<file path="config.mk">
export PLATFORM = ihp-sg13g2
export DESIGN_NAME = sr_latch_ctrl_flat
export DESIGN_NICKNAME = d
export VERILOG_FILES = /design/src/rtl/sr_latch_ctrl_if.sv /design/src/rtl/sr_latch_ctrl.sv /design/src/flat_wrapper.sv
export SDC_FILE = /design/constraint.sdc
export NUM_CORES = 1
export LEC_CHECK = 0
export BUFFER_PORTS_ARGS = -buffer_cell sg13g2_buf_4
export CAP_MARGIN = 30
export CORE_MARGIN = 22
export CORE_UTILIZATION = 33
export CTS_BUF_LIST = sg13g2_buf_16
export CTS_CLUSTER_SIZE = 7
export DETAILED_ROUTE_END_ITERATION = 12
export PLACE_DENSITY = 0.63
export SLEW_MARGIN = 20
export SYNTH_ARGS = -nofsm -noshare
export SYNTH_HDL_FRONTEND = slang
export SYNTH_SLANG_ARGS = --single-unit
</file>
<file path="constraint.sdc">
create_clock -name clk -period 1.2 [get_ports clk]
set_clock_uncertainty 0.05 [all_clocks]
set_input_delay 0.24 -clock clk [delete_from_list [all_inputs] [get_ports clk]]
set_output_delay 0.24 -clock clk [all_outputs]
set_load 0.02 [all_outputs]
</file>
<file path="src/rtl/sr_latch_ctrl_if.sv">
// Write-request handshake between the memory-test logic (master) and
// the SR latch controller (slave).
interface sr_latch_ctrl_if #(
  parameter int AW = 3
) ();

  logic          req_valid;
  logic          req_ready;
  logic [AW-1:0] req_addr;
  logic          req_data;

  modport master (
    output req_valid,
    output req_addr,
    output req_data,
    input  req_ready
  );

  modport slave (
    input  req_valid,
    input  req_addr,
    input  req_data,
    output req_ready
  );

endinterface

</file>
<file path="src/rtl/sr_latch_ctrl.sv">
// SR latch bank controller.
// Each accepted write becomes one set or reset pulse of PW cycles on a
// single latch. The pulse is followed by REC quiet cycles and a readback
// of the latch Q, which ends in a one-cycle done/err report.
// Optional feature: define SR_LATCH_CTRL_SKIP_EN to bypass the pulse when
// the latch already holds the requested value.
module sr_latch_ctrl #(
  parameter int AW  = 3,
  parameter int PW  = 2,
  parameter int REC = 1
) (
  input  logic                clk,
  input  logic                rst_n,
  sr_latch_ctrl_if.slave      bus,
  output logic [(2**AW)-1:0]  s_o,
  output logic [(2**AW)-1:0]  r_o,
  input  logic [(2**AW)-1:0]  q_i,
  output logic                done,
  output logic                err
);

  localparam int N    = 2 ** AW;
  localparam int CMAX = (PW > REC) ? PW : REC;
  localparam int CW   = (CMAX < 2) ? 1 : $clog2(CMAX);

  typedef enum logic [1:0] {
    IDLE,
    PULSE,
    RECOVER,
    CHECK
  } state_t;

  state_t        state_q, state_d;
  logic [CW-1:0] cnt_q, cnt_d;
  logic [AW-1:0] addr_q, addr_d;
  logic          data_q, data_d;
  logic [N-1:0]  s_d, r_d;
  logic [N-1:0]  sel;
  logic          done_d, err_d;
  logic          ready_q, ready_d;
  logic          run_en;
  logic          accept;

  assign bus.req_ready = ready_q;
  assign accept        = bus.req_valid && ready_q && run_en;

  // Register the release of rst_n once so that the first request is taken on the second edge after release
  always_ff @(posedge clk or negedge rst_n) begin
    if (!rst_n) begin
      run_en <= 1'b0;
    end else begin
      run_en <= 1'b1;
    end
  end

  // State, counter, captured request and all registered outputs
  always_ff @(posedge clk or negedge rst_n) begin
    if (!rst_n) begin
      state_q <= IDLE;
      cnt_q   <= '0;
      addr_q  <= '0;
      data_q  <= 1'b0;
      s_o     <= '0;
      r_o     <= '0;
      done    <= 1'b0;
      err     <= 1'b0;
      ready_q <= 1'b1;
    end else begin
      state_q <= state_d;
      cnt_q   <= cnt_d;
      addr_q  <= addr_d;
      data_q  <= data_d;
      s_o     <= s_d;
      r_o     <= r_d;
      done    <= done_d;
      err     <= err_d;
      ready_q <= ready_d;
    end
  end

  // Next-state logic; the drive vectors are derived from the next state so that only PULSE ever drives a latch
  always_comb begin
    state_d = state_q;
    cnt_d   = cnt_q;
    addr_d  = addr_q;
    data_d  = data_q;
    done_d  = 1'b0;
    err_d   = 1'b0;
    ready_d = 1'b0;
    s_d     = '0;
    r_d     = '0;
    sel     = '0;

    case (state_q)
      IDLE: begin
        ready_d = 1'b1;
        if (accept) begin
          addr_d  = bus.req_addr;
          data_d  = bus.req_data;
          ready_d = 1'b0;
`ifdef SR_LATCH_CTRL_SKIP_EN
          if (q_i[bus.req_addr] == bus.req_data) begin
            state_d = CHECK;
            cnt_d   = '0;
          end else begin
            state_d = PULSE;
            cnt_d   = CW'(PW - 1);
          end
`else
          state_d = PULSE;
          cnt_d   = CW'(PW - 1);
`endif
        end
      end

      PULSE: begin
        if (cnt_q == '0) begin
          if (REC == 0) begin
            state_d = CHECK;
            cnt_d   = '0;
          end else begin
            state_d = RECOVER;
            cnt_d   = CW'(REC - 1);
          end
        end else begin
          cnt_d = cnt_q - 1'b1;
        end
      end

      RECOVER: begin
        if (cnt_q == '0) begin
          state_d = CHECK;
          cnt_d   = '0;
        end else begin
          cnt_d = cnt_q - 1'b1;
        end
      end

      CHECK: begin
        state_d = IDLE;
        cnt_d   = '0;
        done_d  = 1'b1;
        err_d   = (q_i[addr_q] != data_q);
        ready_d = 1'b1;
      end

      default: begin
        state_d = IDLE;
        cnt_d   = '0;
        ready_d = 1'b1;
      end
    endcase

    if (state_d == PULSE) begin
      sel = {{(N-1){1'b0}}, 1'b1} << addr_d;
      if (data_d) begin
        s_d = sel;
      end else begin
        r_d = sel;
      end
    end
  end

endmodule

</file>
<file path="src/flat_wrapper.sv">
// flat-port wrapper written by rule: the top's interface ports become plain ports
module sr_latch_ctrl_flat 
#(
  parameter int AW  = 3,
  parameter int PW  = 2,
  parameter int REC = 1
)
  (clk, rst_n, s_o, r_o, q_i, done, err, bus_req_valid, bus_req_addr, bus_req_data, bus_req_ready);
  sr_latch_ctrl_if #(.AW(AW)) bus_i ();
  input  logic clk;
  input  logic rst_n;
  output logic [(2**AW)-1:0] s_o;
  output logic [(2**AW)-1:0] r_o;
  input  logic [(2**AW)-1:0] q_i;
  output logic done;
  output logic err;
  input wire logic [$bits(bus_i.req_valid)-1:0] bus_req_valid;
  input wire logic [$bits(bus_i.req_addr)-1:0] bus_req_addr;
  input wire logic [$bits(bus_i.req_data)-1:0] bus_req_data;
  output wire logic [$bits(bus_i.req_ready)-1:0] bus_req_ready;
  assign bus_i.req_valid = bus_req_valid;
  assign bus_i.req_addr = bus_req_addr;
  assign bus_i.req_data = bus_req_data;
  assign bus_req_ready = bus_i.req_ready;
  sr_latch_ctrl #(.AW(AW), .PW(PW), .REC(REC)) u_core (.clk(clk), .rst_n(rst_n), .bus(bus_i), .s_o(s_o), .r_o(r_o), .q_i(q_i), .done(done), .err(err));
endmodule
</file>
# After elaboration in Yosys (flattened, before gate mapping)
# Index checks and enable logic that the tools add are counted.
# classes
addsub,1
magnitude_cmp,1
n_eq_ne,6
shift,1
muxes,21
n_reduce_logical,4
# ops
operator,count
$mux W8,4
$mux W1,8
$pmux W2 S4,1
$shl A1 B3 Y8 const A,1
$mux W2,3
$mux W3,2
$eq A2 B1 Y1 const B,2
$eq A2 B2 Y1 const B,2
$lt A3 B4 Y1 const B,1
$bmux W1 S3,1
$pmux W1 S3,1
$logic_and A1 B1 Y1,2
$logic_not A2 Y1,1
$ne A2 B1 Y1 const B,1
$pmux W1 S2,1
$reduce_or A2 Y1,1
$ne A1 B1 Y1,1
$sub A1 B1 Y1 const B,1
# totals
regBits,27
wordCells,44

# Logic depth before layout (Yosys ltp)
# Gate-level depths: netlist of the first run.
# logic_depth
word_depth,7
ltp_mapped,6
depth_no_buf,4

# Worst setup path after synthesis of the first run
# No wires, ideal clock.
# synth_timing
path_kind,input port to flip-flop
startpoint,input port bus_req_valid
endpoint,register u_core.addr_q[1]
setup_ns,0.122
arrival_time_ns,0.846
required_ns,1.028
slack_ns,0.182
path_stages,5
path_cell_list,nand3b_1 > nor2b_1 > buf_4 > buf_8 > mux2_1
# synth_between
elab_chain_cells,4
# synth_rtl
item,line_no,rtl
start: declaration,flat_wrapper.sv:17,input wire logic [$bits(bus_i.req_valid)-1:0] bus_req_valid;
$logic_and A1 B1 Y1 (2 in a row),sr_latch_ctrl.sv:45,assign accept = bus.req_valid && ready_q && run_en;
$mux W3,sr_latch_ctrl.sv:97,if (accept) begin
$mux W3,sr_latch_ctrl.sv:94,case (state_q)
net u_core.addr_d[1],sr_latch_ctrl.sv:35,"logic [AW-1:0] addr_q, addr_d;"
end signal: assignment,sr_latch_ctrl.sv:71,addr_q <= addr_d;
end: declaration,sr_latch_ctrl.sv:35,
# The timed path passes the listed nets, and every way through them passes these cells.
# A chain may end at the register's enable or synchronous reset.

# Worst setup path after layout of the first run
# layout_timing
startpoint,register u_core.state_q[0]
endpoint,register u_core.s_o[2]
# layout_between
elab_chain_cells,5
elab_cells_between_ends,14
# layout_rtl
item,line_no,rtl
start: declaration,sr_latch_ctrl.sv:33,"state_t state_q, state_d;"
start signal: assignment,sr_latch_ctrl.sv:69,state_q <= state_d;
"parallel branches: the longest is 4 deep, another holds $pmux W2 S4",-,
$mux W8 (*),sr_latch_ctrl.sv:154,if (state_d == PULSE) begin
net u_core.s_d[2],sr_latch_ctrl.sv:37,"logic [N-1:0] s_d, r_d;"
end signal: assignment,sr_latch_ctrl.sv:63,s_o <= '0;
end signal: assignment,sr_latch_ctrl.sv:73,s_o <= s_d;
end: declaration,sr_latch_ctrl.sv:15,"output logic [(2**AW)-1:0] s_o,"
# Mark *: on every way through the listed nets, which the timed path passes.

==> results of run 1 <==
## where the power goes
part,internal (uW),total (uW),switching [uW]
Combinational,376,711,334
Sequential,1450,1570,124
Clock,609,852,243
Total,2430,3130,701
## cells in the final DEF (no fill, tap or decap)
| cell type | netlist | layout |
|---|---|---|
| mux2_1 | 10 | 10 |
| dfrbpq_1 | 27 | 27 |
| buf_2 | 1 | 3 |
| mux4_1 | 1 | 1 |
| nor2_1 | 6 | 6 |
| nor2b_1 | 10 | 10 |
| nand2b_2 | 2 | 2 |
| nand3_1 | 18 | 18 |
| nor2_2 | 1 | 1 |
| buf_4 | 3 | 34 |
| a221oi_1 | 1 | 1 |
| nand2b_1 | 1 | 1 |
| nand4_1 | 14 | 14 |
| xor2_1 | 1 | 1 |
| buf_1 | 3 | 16 |
| tiehi | 1 | 1 |
| nand2_1 | 1 | 1 |
| and2_1 | 3 | 3 |
| buf_16 | 0 | 5 |
| nand3b_1 | 1 | 1 |
| a21oi_1 | 16 | 16 |
| inv_1 | 1 | 2 |
| o21ai_1 | 1 | 1 |
## registers in the layout, summed over array words and instances (netlist names)
name                  count
u_core.state_q            2
u_core.data_q             1
u_core.r_o                8
u_core.addr_q             3
u_core.run_en             1
u_core.cnt_q              1
u_core.s_o                8
u_core.done               1
u_core.bus.req_ready      1
u_core.err                1
## cells by family after synthesis
| kind of cell | after synthesis | share of synthesized area |
|---|---|---|
| XOR/XNOR | 1 | 0.00609 |
| AO/OA/AOI/OAI | 18 | 0.0708 |
| multiplexers | 11 | 0.0922 |
| other | 1 | 0.00305 |
| flip-flops | 27 | 0.555 |
| AND/OR/NAND/NOR | 57 | 0.229 |
| buffers and inverters | 9 | 0.0434 |
## critical path, stage by stage (launching register included)
cell and delay [ns]:
dfrbpq_1 0.24, nor2_2 0.07, buf_1 0.10, nand2b_2 0.09, buf_1 0.17, nand3_1 0.11
a21oi_1 0.10
## what timing repair did
| action | CTS | global route |
|---|---|---|
| endpoints found under the setup margin | 0 | 3 |
| setup buffers | 0 | 2 |
| hold endpoints to repair | 0 | 0 |
## worst paths after layout
path | start | end | slack (ns) | depth (start not counted)
min in group clk | bus_req_addr[0] | u_core.addr_q[0] | 0.28 | 2
max in group asynchronous | rst_n | u_core.state_q[1] | 0.57 | 2
setup / recovery | u_core.state_q[0] | u_core.s_o[2] | 0.14 | 6
hold reg to reg | u_core.cnt_q | u_core.state_q[0] | 0.30 | 1
setup reg to reg | u_core.state_q[0] | u_core.s_o[2] | 0.14 | 6
hold / removal | rst_n | u_core.r_o[7] | 0.26 | 1
## routing by layer
layer	track usage	vias up	wire length (microns)
Metal3	0.0574	40	1920
Metal2	0.111	500	2620
Metal1	-	576	-
Metal4	0	0	142
Metal5	0	-	0
## per-stage QoR
step | cells | power, uW
floorplan | 124 | 2040
global placement | 167 | 2260
detailed placement | 167 | 2280
CTS | 173 | 3140
global route | 175 | 3250
finish | 175 | 3130
## layout make-up
type	instances	share of cell area
inverters	1	0.00173
repair buffers	53	0.202
clock inverters	1	0.00173
flip-flops and latches	27	0.419
tie cells	1	0.00230
clock buffers	5	0.0719
multi-input cells	87	0.301
==> qor.csv, run 1 <==
metric,value,unit
status,completed,
min_period,1.06,ns
via_per_inst,6.38,
crit_type,flop to flop,
clockBufferDepth,2,
drv_cap,0,
drt_iter0_drc,59,
die_x,129,microns
startpoint_type,flop,
yosys-top-cells-count,"dfrbpq_1, nand3_1, a21oi_1",
yosysMostFrequentCell,dfrbpq_1,
initial_core_util,0.339,
synth_warnings,1,
diodes,0,
irDropWorstVdd,4040,uV
clk_latency,0.13,ns
worst_pin_slew,0.216,ns
finish.net_count,191,
whs,0.264,ns
cts_resized,0,
synthCells,124,
htree_levels,2,
synth_area_per_cell,19.2,sq um
p_per_area,994,nW/um^2
synth_fp_nets,139,
fin_tns_setup,0,ns
fillCellCount,411,
fmax,944,MHz
cts_buffers,5,
p_leak,0.266,uW
cts.clk_slew.worst_paths,0.02,ns
ant_nets,0,
port_buffers,33,
fin_ws,0.141,ns
wl_per_cell,26.7,microns
cp-end-kind,flop,
max_slew_margin,0.914,
grt_setup_unrepaired,false,
grt_start_max_net_pins,9,
fin_crit_sh,0.883,
cp.arrival,1.01,ns
fin_util,0.449,
multi_input_area,949,sq um
seq_area_frac_synth,0.555,
fin_area,3150,sq um
hold_buffers,0,
gp_congestion,0.471,
final-setup-viol-count,0,
drt-total-wl,4680,microns
drv_fanout,0,
synth_area_leader_cell,dfrbpq_1,
grt-ovfl-total,0,
area_delta_synth_final,32.4,%
std_cell_rows,22,
hpwl,3840,microns
dieArea,16600,sq um
antenna_found_initial,0,
grt_pass1_wl,7080,microns
synth.top_cell.area_share,0.555,
grt_pass1_vias,1101,
coreArea,7030,sq um
dieHeight,129,microns
critPathMaxFanout,8,
taps,0,
hold_violations,0,
synth_cell_types,23,
cp.required,1.15,ns
drive_gt1_frac,0.257,
seqCellArea,1320,sq um
vias,1116,
netlist_top_cells_area,"dfrbpq_1, mux2_1, nand3_1",
cts_tree,built,
placed_area,2910,sq um
clock_sinks,27,
maxSlewViolCount,0,
synth.cell_area,2380,sq um
first_pass_iters,4,
io_pins,34,
ys_seq_elements,27,
pre_cts_ws,0.0221,ns
grt.total_usage,0.0403,
drc_errors,0,
hold_class,input port to asynchronous set/reset pin,
clk_root_buffer_cell,buf_16,
ys.flop_type,dfrbpq_1,
No activity file was read; power rests on OpenSTA's default activity.
==> run 2, diff against run 1 <==
- ABC_AREA: unset -> 1
- PLACE_DENSITY: 0.63 -> 0.64
==> qor.csv, run 2 <==
metric,value,unit,change
status,completed,,unchanged
gp_congestion,0.508,,was 0.471
slowest_stage,o21ai_1,,was dfrbpq_1
grt_pass1_wl,5720,microns,was 7080 microns
cp.required,1.16,ns,was 1.15 ns
synth_cell_types,16,,was 23
drive_gt1_frac,0.292,,was 0.257
die_x,122,microns,was 129 microns
wl_per_cell,22.7,microns,was 26.7 microns
layout_commonest_cell,buf_4,,unchanged
fin_ws,0.135,ns,was 0.141 ns
drv_fanout,0,,unchanged
drv_cap,0,,unchanged
cts_tree,built,,unchanged
antenna_found_initial,0,,unchanged
ant_nets,0,,unchanged
vias,828,,"was 1,116"
coreArea,5880,sq um,was 7030 sq um
std_cell_rows,20,,was 22
drt_iter0_drc,32,,was 59
grt_start_max_net_pins,9,,unchanged
synth_area_per_cell,17.3,sq um,was 19.2 sq um
p_leak,0.215,uW,was 0.266 uW
htree_levels,2,,unchanged
cp.arrival,1.02,ns,was 1.01 ns
max_stage_delay,0.19,ns,was 0.24 ns
grt-ovfl-total,0,,unchanged
r2r_slack,0.13,ns,was 0.14 ns
initial_core_util,0.344,,was 0.339
max_slew_margin,0.914,,about the same
gr-usage-metal2,0.0922,,was 0.111
layout_common_cells,"buf_4, dfrbpq_1, nor2_1, nand2_1, inv_1",,"was buf_4, dfrbpq_1, nand3_1, a21oi_1, buf_1"
finish.net_count,177,,was 191
hold_violations,0,,unchanged
diodes,0,,unchanged
grt.total_usage,0.0368,,was 0.0403
fin_crit_sh,0.888,,was 0.883
drc_errors,0,,unchanged
crit_chain,nand2_2 > nor2_2 > nand2_2 > o21ai_1 > inv_2 > nor2_2 > nand2_1 > nor2_1,,was nor2_2 > buf_1 > nand2b_2 > buf_1 > nand3_1 > a21oi_1
fmax,939,MHz,was 944 MHz
crit_buf_inv,1,,was 2
worstRegToRegCells,8,,was 6
use_metal3,0.0591,,was 0.0574
post-cts-setup-buffer-count,0,,unchanged
fillCellCount,342,,was 411
netlist_top_cells_area,"dfrbpq_1, nor2_1, nand2_1",,"was dfrbpq_1, mux2_1, nand3_1"
placed_area,2540,sq um,was 2910 sq um
final-setup-viol-count,0,,unchanged
drt-total-wl,3650,microns,was 4680 microns
taps,0,,unchanged
grt_setup_unrepaired,false,,unchanged
crit_type,flop to flop,,unchanged
clock_sinks,27,,unchanged
dieHeight,122,microns,was 129 microns
hpwl,2970,microns,was 3840 microns
area_delta_synth_final,37.0,%,was 32.4%
hold_buffers,0,,unchanged
synthCells,117,,was 124
reg2reg_from,u_core.run_en,,was u_core.state_q[0]
port_buffers,33,,unchanged
cts_resized,0,,unchanged
irDropWorstVdd,6440,uV,was 4040 uV
clk_root_buffer_cell,buf_16,,unchanged
critPathMaxFanout,8,,unchanged
seq_area_frac_synth,0.654,,was 0.555
via_per_inst,5.14,,was 6.38
worst_path_dominant_cell_family,simple AND/OR/NAND/NOR gates,,unchanged
synth_area_leader_cell,dfrbpq_1,,unchanged
worst_pin_slew,0.216,ns,about the same
top_regs,"u_core.r_o (8), u_core.s_o (8), u_core.addr_q (3)",,unchanged
synth_warnings,1,,unchanged
dieArea,14900,sq um,"was 16,600 sq um"
power,3090,uW,was 3130 uW
cp-end-kind,flop,,unchanged
hold_class,input port to asynchronous set/reset pin,,unchanged
p_per_area,1120,nW/um^2,was 994 nW/um^2
globalRoutemetal4Util,0,,unchanged
ys_seq_elements,27,,unchanged
yosysMostFrequentCell,dfrbpq_1,,unchanged
fin_area,2770,sq um,was 3150 sq um
synth_fp_nets,132,,was 139
clk_latency,0.13,ns,about the same
top_usage_layer,Metal2,,unchanged
first_pass_iters,4,,unchanged
synth.cell_area,2020,sq um,was 2380 sq um
maxSlewViolCount,0,,unchanged
startpoint_type,flop,,unchanged
pre_cts_ws,-0.00537,ns,was 0.0221 ns
min_period,1.07,ns,was 1.06 ns
grt_pass1_vias,910,,"was 1,101"
cts_buffers,5,,unchanged
rr_endpoint,u_core.s_o[4],,was u_core.s_o[2]
io_pins,34,,unchanged
ys.flop_type,dfrbpq_1,,unchanged
synth.top_cell.area_share,0.654,,was 0.555
cts.clk_slew.worst_paths,0.02,ns,about the same
yosys-top-cells-count,"dfrbpq_1, nor2_1, nand2_1",,"was dfrbpq_1, nand3_1, a21oi_1"
clockBufferDepth,2,,unchanged
-- run 2: changes by cell type after synthesis, moves of 7 or more --
cell	before	now
mux2_1	10	0
inv_1	1	16
a21oi_1	16	4
nand2_1	1	22
nand4_1	14	0
nand3_1	18	5
nor2_1	6	23
nor2b_1	10	3
-- run 2: cells by family (layout without fill, tap and decap cells) --
group           count (synthesis)  count (layout)  share of synthesized area
other cells                     1               1                    0.00359
simple gates                   65              65                      0.264
compound gates                  7               7                     0.0314
buf+inv                        17              61                     0.0467
flops                          27              27                      0.654
-- run 2: final cells by class --
| type | instances | area (sq um) | share of cell area |
|---|---|---|---|
| sequential | 27 | 1320 | 0.478 |
| multi-input combinational | 72 | 597 | 0.216 |
| timing repair buffer | 38 | 515 | 0.186 |
| clock buffer | 5 | 227 | 0.0819 |
| inverter | 17 | 94.3 | 0.0341 |
| tie | 1 | 7.26 | 0.00262 |
| clock inverter | 1 | 5.44 | 0.00197 |
-- run 2: worst max-delay path by stage --
stage	startpoint	endpoint	slack [ns]	cells past startpoint
floorplan	bus_req_valid	u_core.r_o[5]	0.20	8
global placement	bus_req_valid	u_core.r_o[5]	0.03	9
detailed placement	bus_req_valid	u_core.r_o[1]	-0.005	9
CTS	u_core.run_en	u_core.r_o[1]	0.13	8
global route	u_core.run_en	u_core.s_o[2]	0.01	8
finish	u_core.run_en	u_core.s_o[4]	0.13	8
-- run 2: per-layer routing --
metal | share of wire | wire [microns]
Metal5 | 0 | 0
Metal4 | 0.0047 | 17
Metal3 | 0.46 | 1680
Metal2 | 0.53 | 1950
-- run 2: power by group --
group          switching (uW)  internal [uW]  total (uW)
clock                     244            609         853
sequential               70.2           1490        1560
combinational             409            274         683
-- run 2: per-stage QoR --
step	utilization	hold WS, ns	setup TNS, ns	instances
after floorplan	-	0.244	0	117
after global placement	0.431	0.275	0	155
after detailed placement	0.431	0.270	-0.00537	155
after CTS	0.471	0.255	0	161
after global routing	0.471	0.256	0	161
final	0.471	0.262	0	161
==> run 3, diff against run 2 <==
- GPL_TIMING_DRIVEN: unset -> 0
- REMOVE_ABC_BUFFERS: unset -> 1
==> qor.csv, run 3 (same netlist as run 2, synthesis figures left out) <==
metric,value,unit,change
startpoint_type,flop,,unchanged
p_leak,0.216,uW,was 0.215 uW
cts_tree,built,,unchanged
top_regs,"u_core.r_o (8), u_core.s_o (8), u_core.addr_q (3)",,unchanged
intPower,2380,uW,was 2370 uW
std_cell_rows,20,,unchanged
drv_fanout,0,,unchanged
grt_start_max_net_pins,9,,unchanged
coreArea,5880,sq um,unchanged
clock_sinks,27,,unchanged
hpwl,2920,microns,was 2970 microns
max_stage_delay,0.21,ns,was 0.19 ns
dieArea,14900,sq um,unchanged
initial_core_util,0.344,,unchanged
crit_buf_inv,1,,unchanged
switching_share,0.234,,about the same
p_switching,724,uW,was 723 uW
via_per_inst,4.99,,was 5.14
wl_metal3,1620,microns,was 1680 microns
pwr-share-clk,0.276,,about the same
htree_levels,2,,unchanged
antenna_found_initial,0,,unchanged
layout_commonest_cell,buf_4,,unchanged
wl_per_cell,21.9,microns,was 22.7 microns
irDropWorstVdd,8790,uV,was 6440 uV
p_per_area,1120,nW/um^2,about the same
placed_cells,154,,was 155
min_period,1.11,ns,was 1.07 ns
fillCellCount,340,,was 342
vias,809,,was 828
first_pass_iters,4,,unchanged
post-cts-setup-buffer-count,0,,unchanged
wl_metal4,5,microns,was 17 microns
drt_iter0_drc,34,,was 32
drive_gt1_frac,0.290,,was 0.292
gp_congestion,0.492,,was 0.508
cts_buffers,5,,unchanged
whs,0.274,ns,was 0.262 ns
worst_path_dominant_cell_family,simple AND/OR/NAND/NOR gates,,unchanged
clk_latency,0.13,ns,about the same
final-setup-viol-count,0,,unchanged
crit_type,flop to flop,,unchanged
drv_cap,0,,unchanged
cp-end-kind,flop,,unchanged
area_delta_synth_final,37.3,%,was 37.0%
hold_buffers,0,,unchanged
status,completed,,unchanged
worst_pin_slew,0.218,ns,was 0.216 ns
layout_common_cells,"buf_4, dfrbpq_1, nor2_1, nand2_1, inv_1",,unchanged
seqPwrFrac,0.501,,was 0.503
drc_errors,0,,unchanged
diodes,0,,unchanged
ant_nets,0,,unchanged
port_buffers,33,,unchanged
fmax,899,MHz,was 939 MHz
io_pins,34,,unchanged
final_cells,162,,was 161
grt_pass1_wl,5310,microns,was 5720 microns
fin_util,0.472,,was 0.471
clockBufferDepth,2,,unchanged
grt_pass1_vias,860,,was 910
taps,0,,unchanged
finish.net_count,178,,was 177
cts.clk_slew.worst_paths,0.02,ns,about the same
hold_violations,0,,unchanged
cp.arrival,1.07,ns,was 1.02 ns
grt_setup_unrepaired,true,,was false
drt-total-wl,3540,microns,was 3650 microns
cp.required,1.15,ns,was 1.16 ns
metal2_length,1920,microns,was 1950 microns
clk_root_buffer_cell,buf_16,,unchanged
fin_crit_sh,0.927,,was 0.888
max_slew_margin,0.913,,was 0.914
crit_chain,nand2_2 > nor2_2 > nand2_2 > o21ai_1 > inv_2 > nor2_2 > nand2_1 > nor2_1,,unchanged
grt-ovfl-total,0,,unchanged
slowest_stage,o21ai_1,,unchanged
die_x,122,microns,unchanged
grt.total_usage,0.0344,,was 0.0368
cts_resized,0,,unchanged
critPathMaxFanout,8,,unchanged
dieHeight,122,microns,unchanged
maxSlewViolCount,0,,unchanged
hold_class,input port to flop,,was input port to asynchronous set/reset pin
comb_power_share,0.223,,was 0.221
==> run 3: path summary, 6_finish.rpt <==
path	from	to	slack [ns]	cells after the start
setup reg to reg	u_core.run_en	u_core.s_o[4]	0.09	8
hold reg to reg	u_core.cnt_q	u_core.cnt_q	0.28	2
hold / removal	bus_req_data	u_core.data_q	0.27	3
setup / recovery	u_core.run_en	u_core.s_o[4]	0.09	8
max in group asynchronous	rst_n	u_core.bus.req_ready	0.39	3
min in group asynchronous	rst_n	u_core.err	0.42	2
==> run 3: area by class of cell <==
cell class / count / area [sq um] / share of cell area
clock buffer: 5 / 227 / 0.0817
clock inverter: 1 / 5.44 / 0.00196
inverter: 17 / 94.3 / 0.0340
multi-input combinational: 72 / 597 / 0.215
sequential: 27 / 1320 / 0.476
tie: 1 / 7.26 / 0.00261
timing repair buffer: 39 / 523 / 0.188
==> run 3: metal layers <==
layer,part of all wire,vias to the layer above,GRT usage
Metal2,0.54,339,0.0876
Metal4,0.0014,0,0
Metal5,0,-,0
Metal1,-,466,-
Metal3,0.46,4,0.0542
==> run 3: power groups by stage <==
stage / Clock (uW) / Combinational (uW) / Sequential (uW)
finish: 856 / 691 / 1550
global route: 902 / 777 / 1570
CTS: 868 / 697 / 1550
detailed placement: 0 / 689 / 1560
global placement: 0 / 673 / 1560
floorplan: 0 / 401 / 1600
==> run 3: stage by stage <==
stage          setup TNS, ns  instance area [sq um]  setup WS, ns  power (uW)
4_1_cts                    0                   2760        0.0807        3120
6_report                   0                   2780        0.0878        3100
3_5_place_dp          -0.222                   2530       -0.0403        2250
5_1_grt             -0.00808                   2780      -0.00594        3250
2_1_floorplan              0                   2020         0.197        2000
3_3_place_gp         -0.0374                   2500       -0.0155        2230
==> run 3: worst register-to-register path, stage by stage, from the launching register on <==
cell and delay, ns:
dfrbpq_1 0.17, nand2_2 0.05, nor2_2 0.08, nand2_2 0.14
o21ai_1 0.21, inv_2 0.08, nor2_2 0.06, nand2_1 0.07
nor2_1 0.08
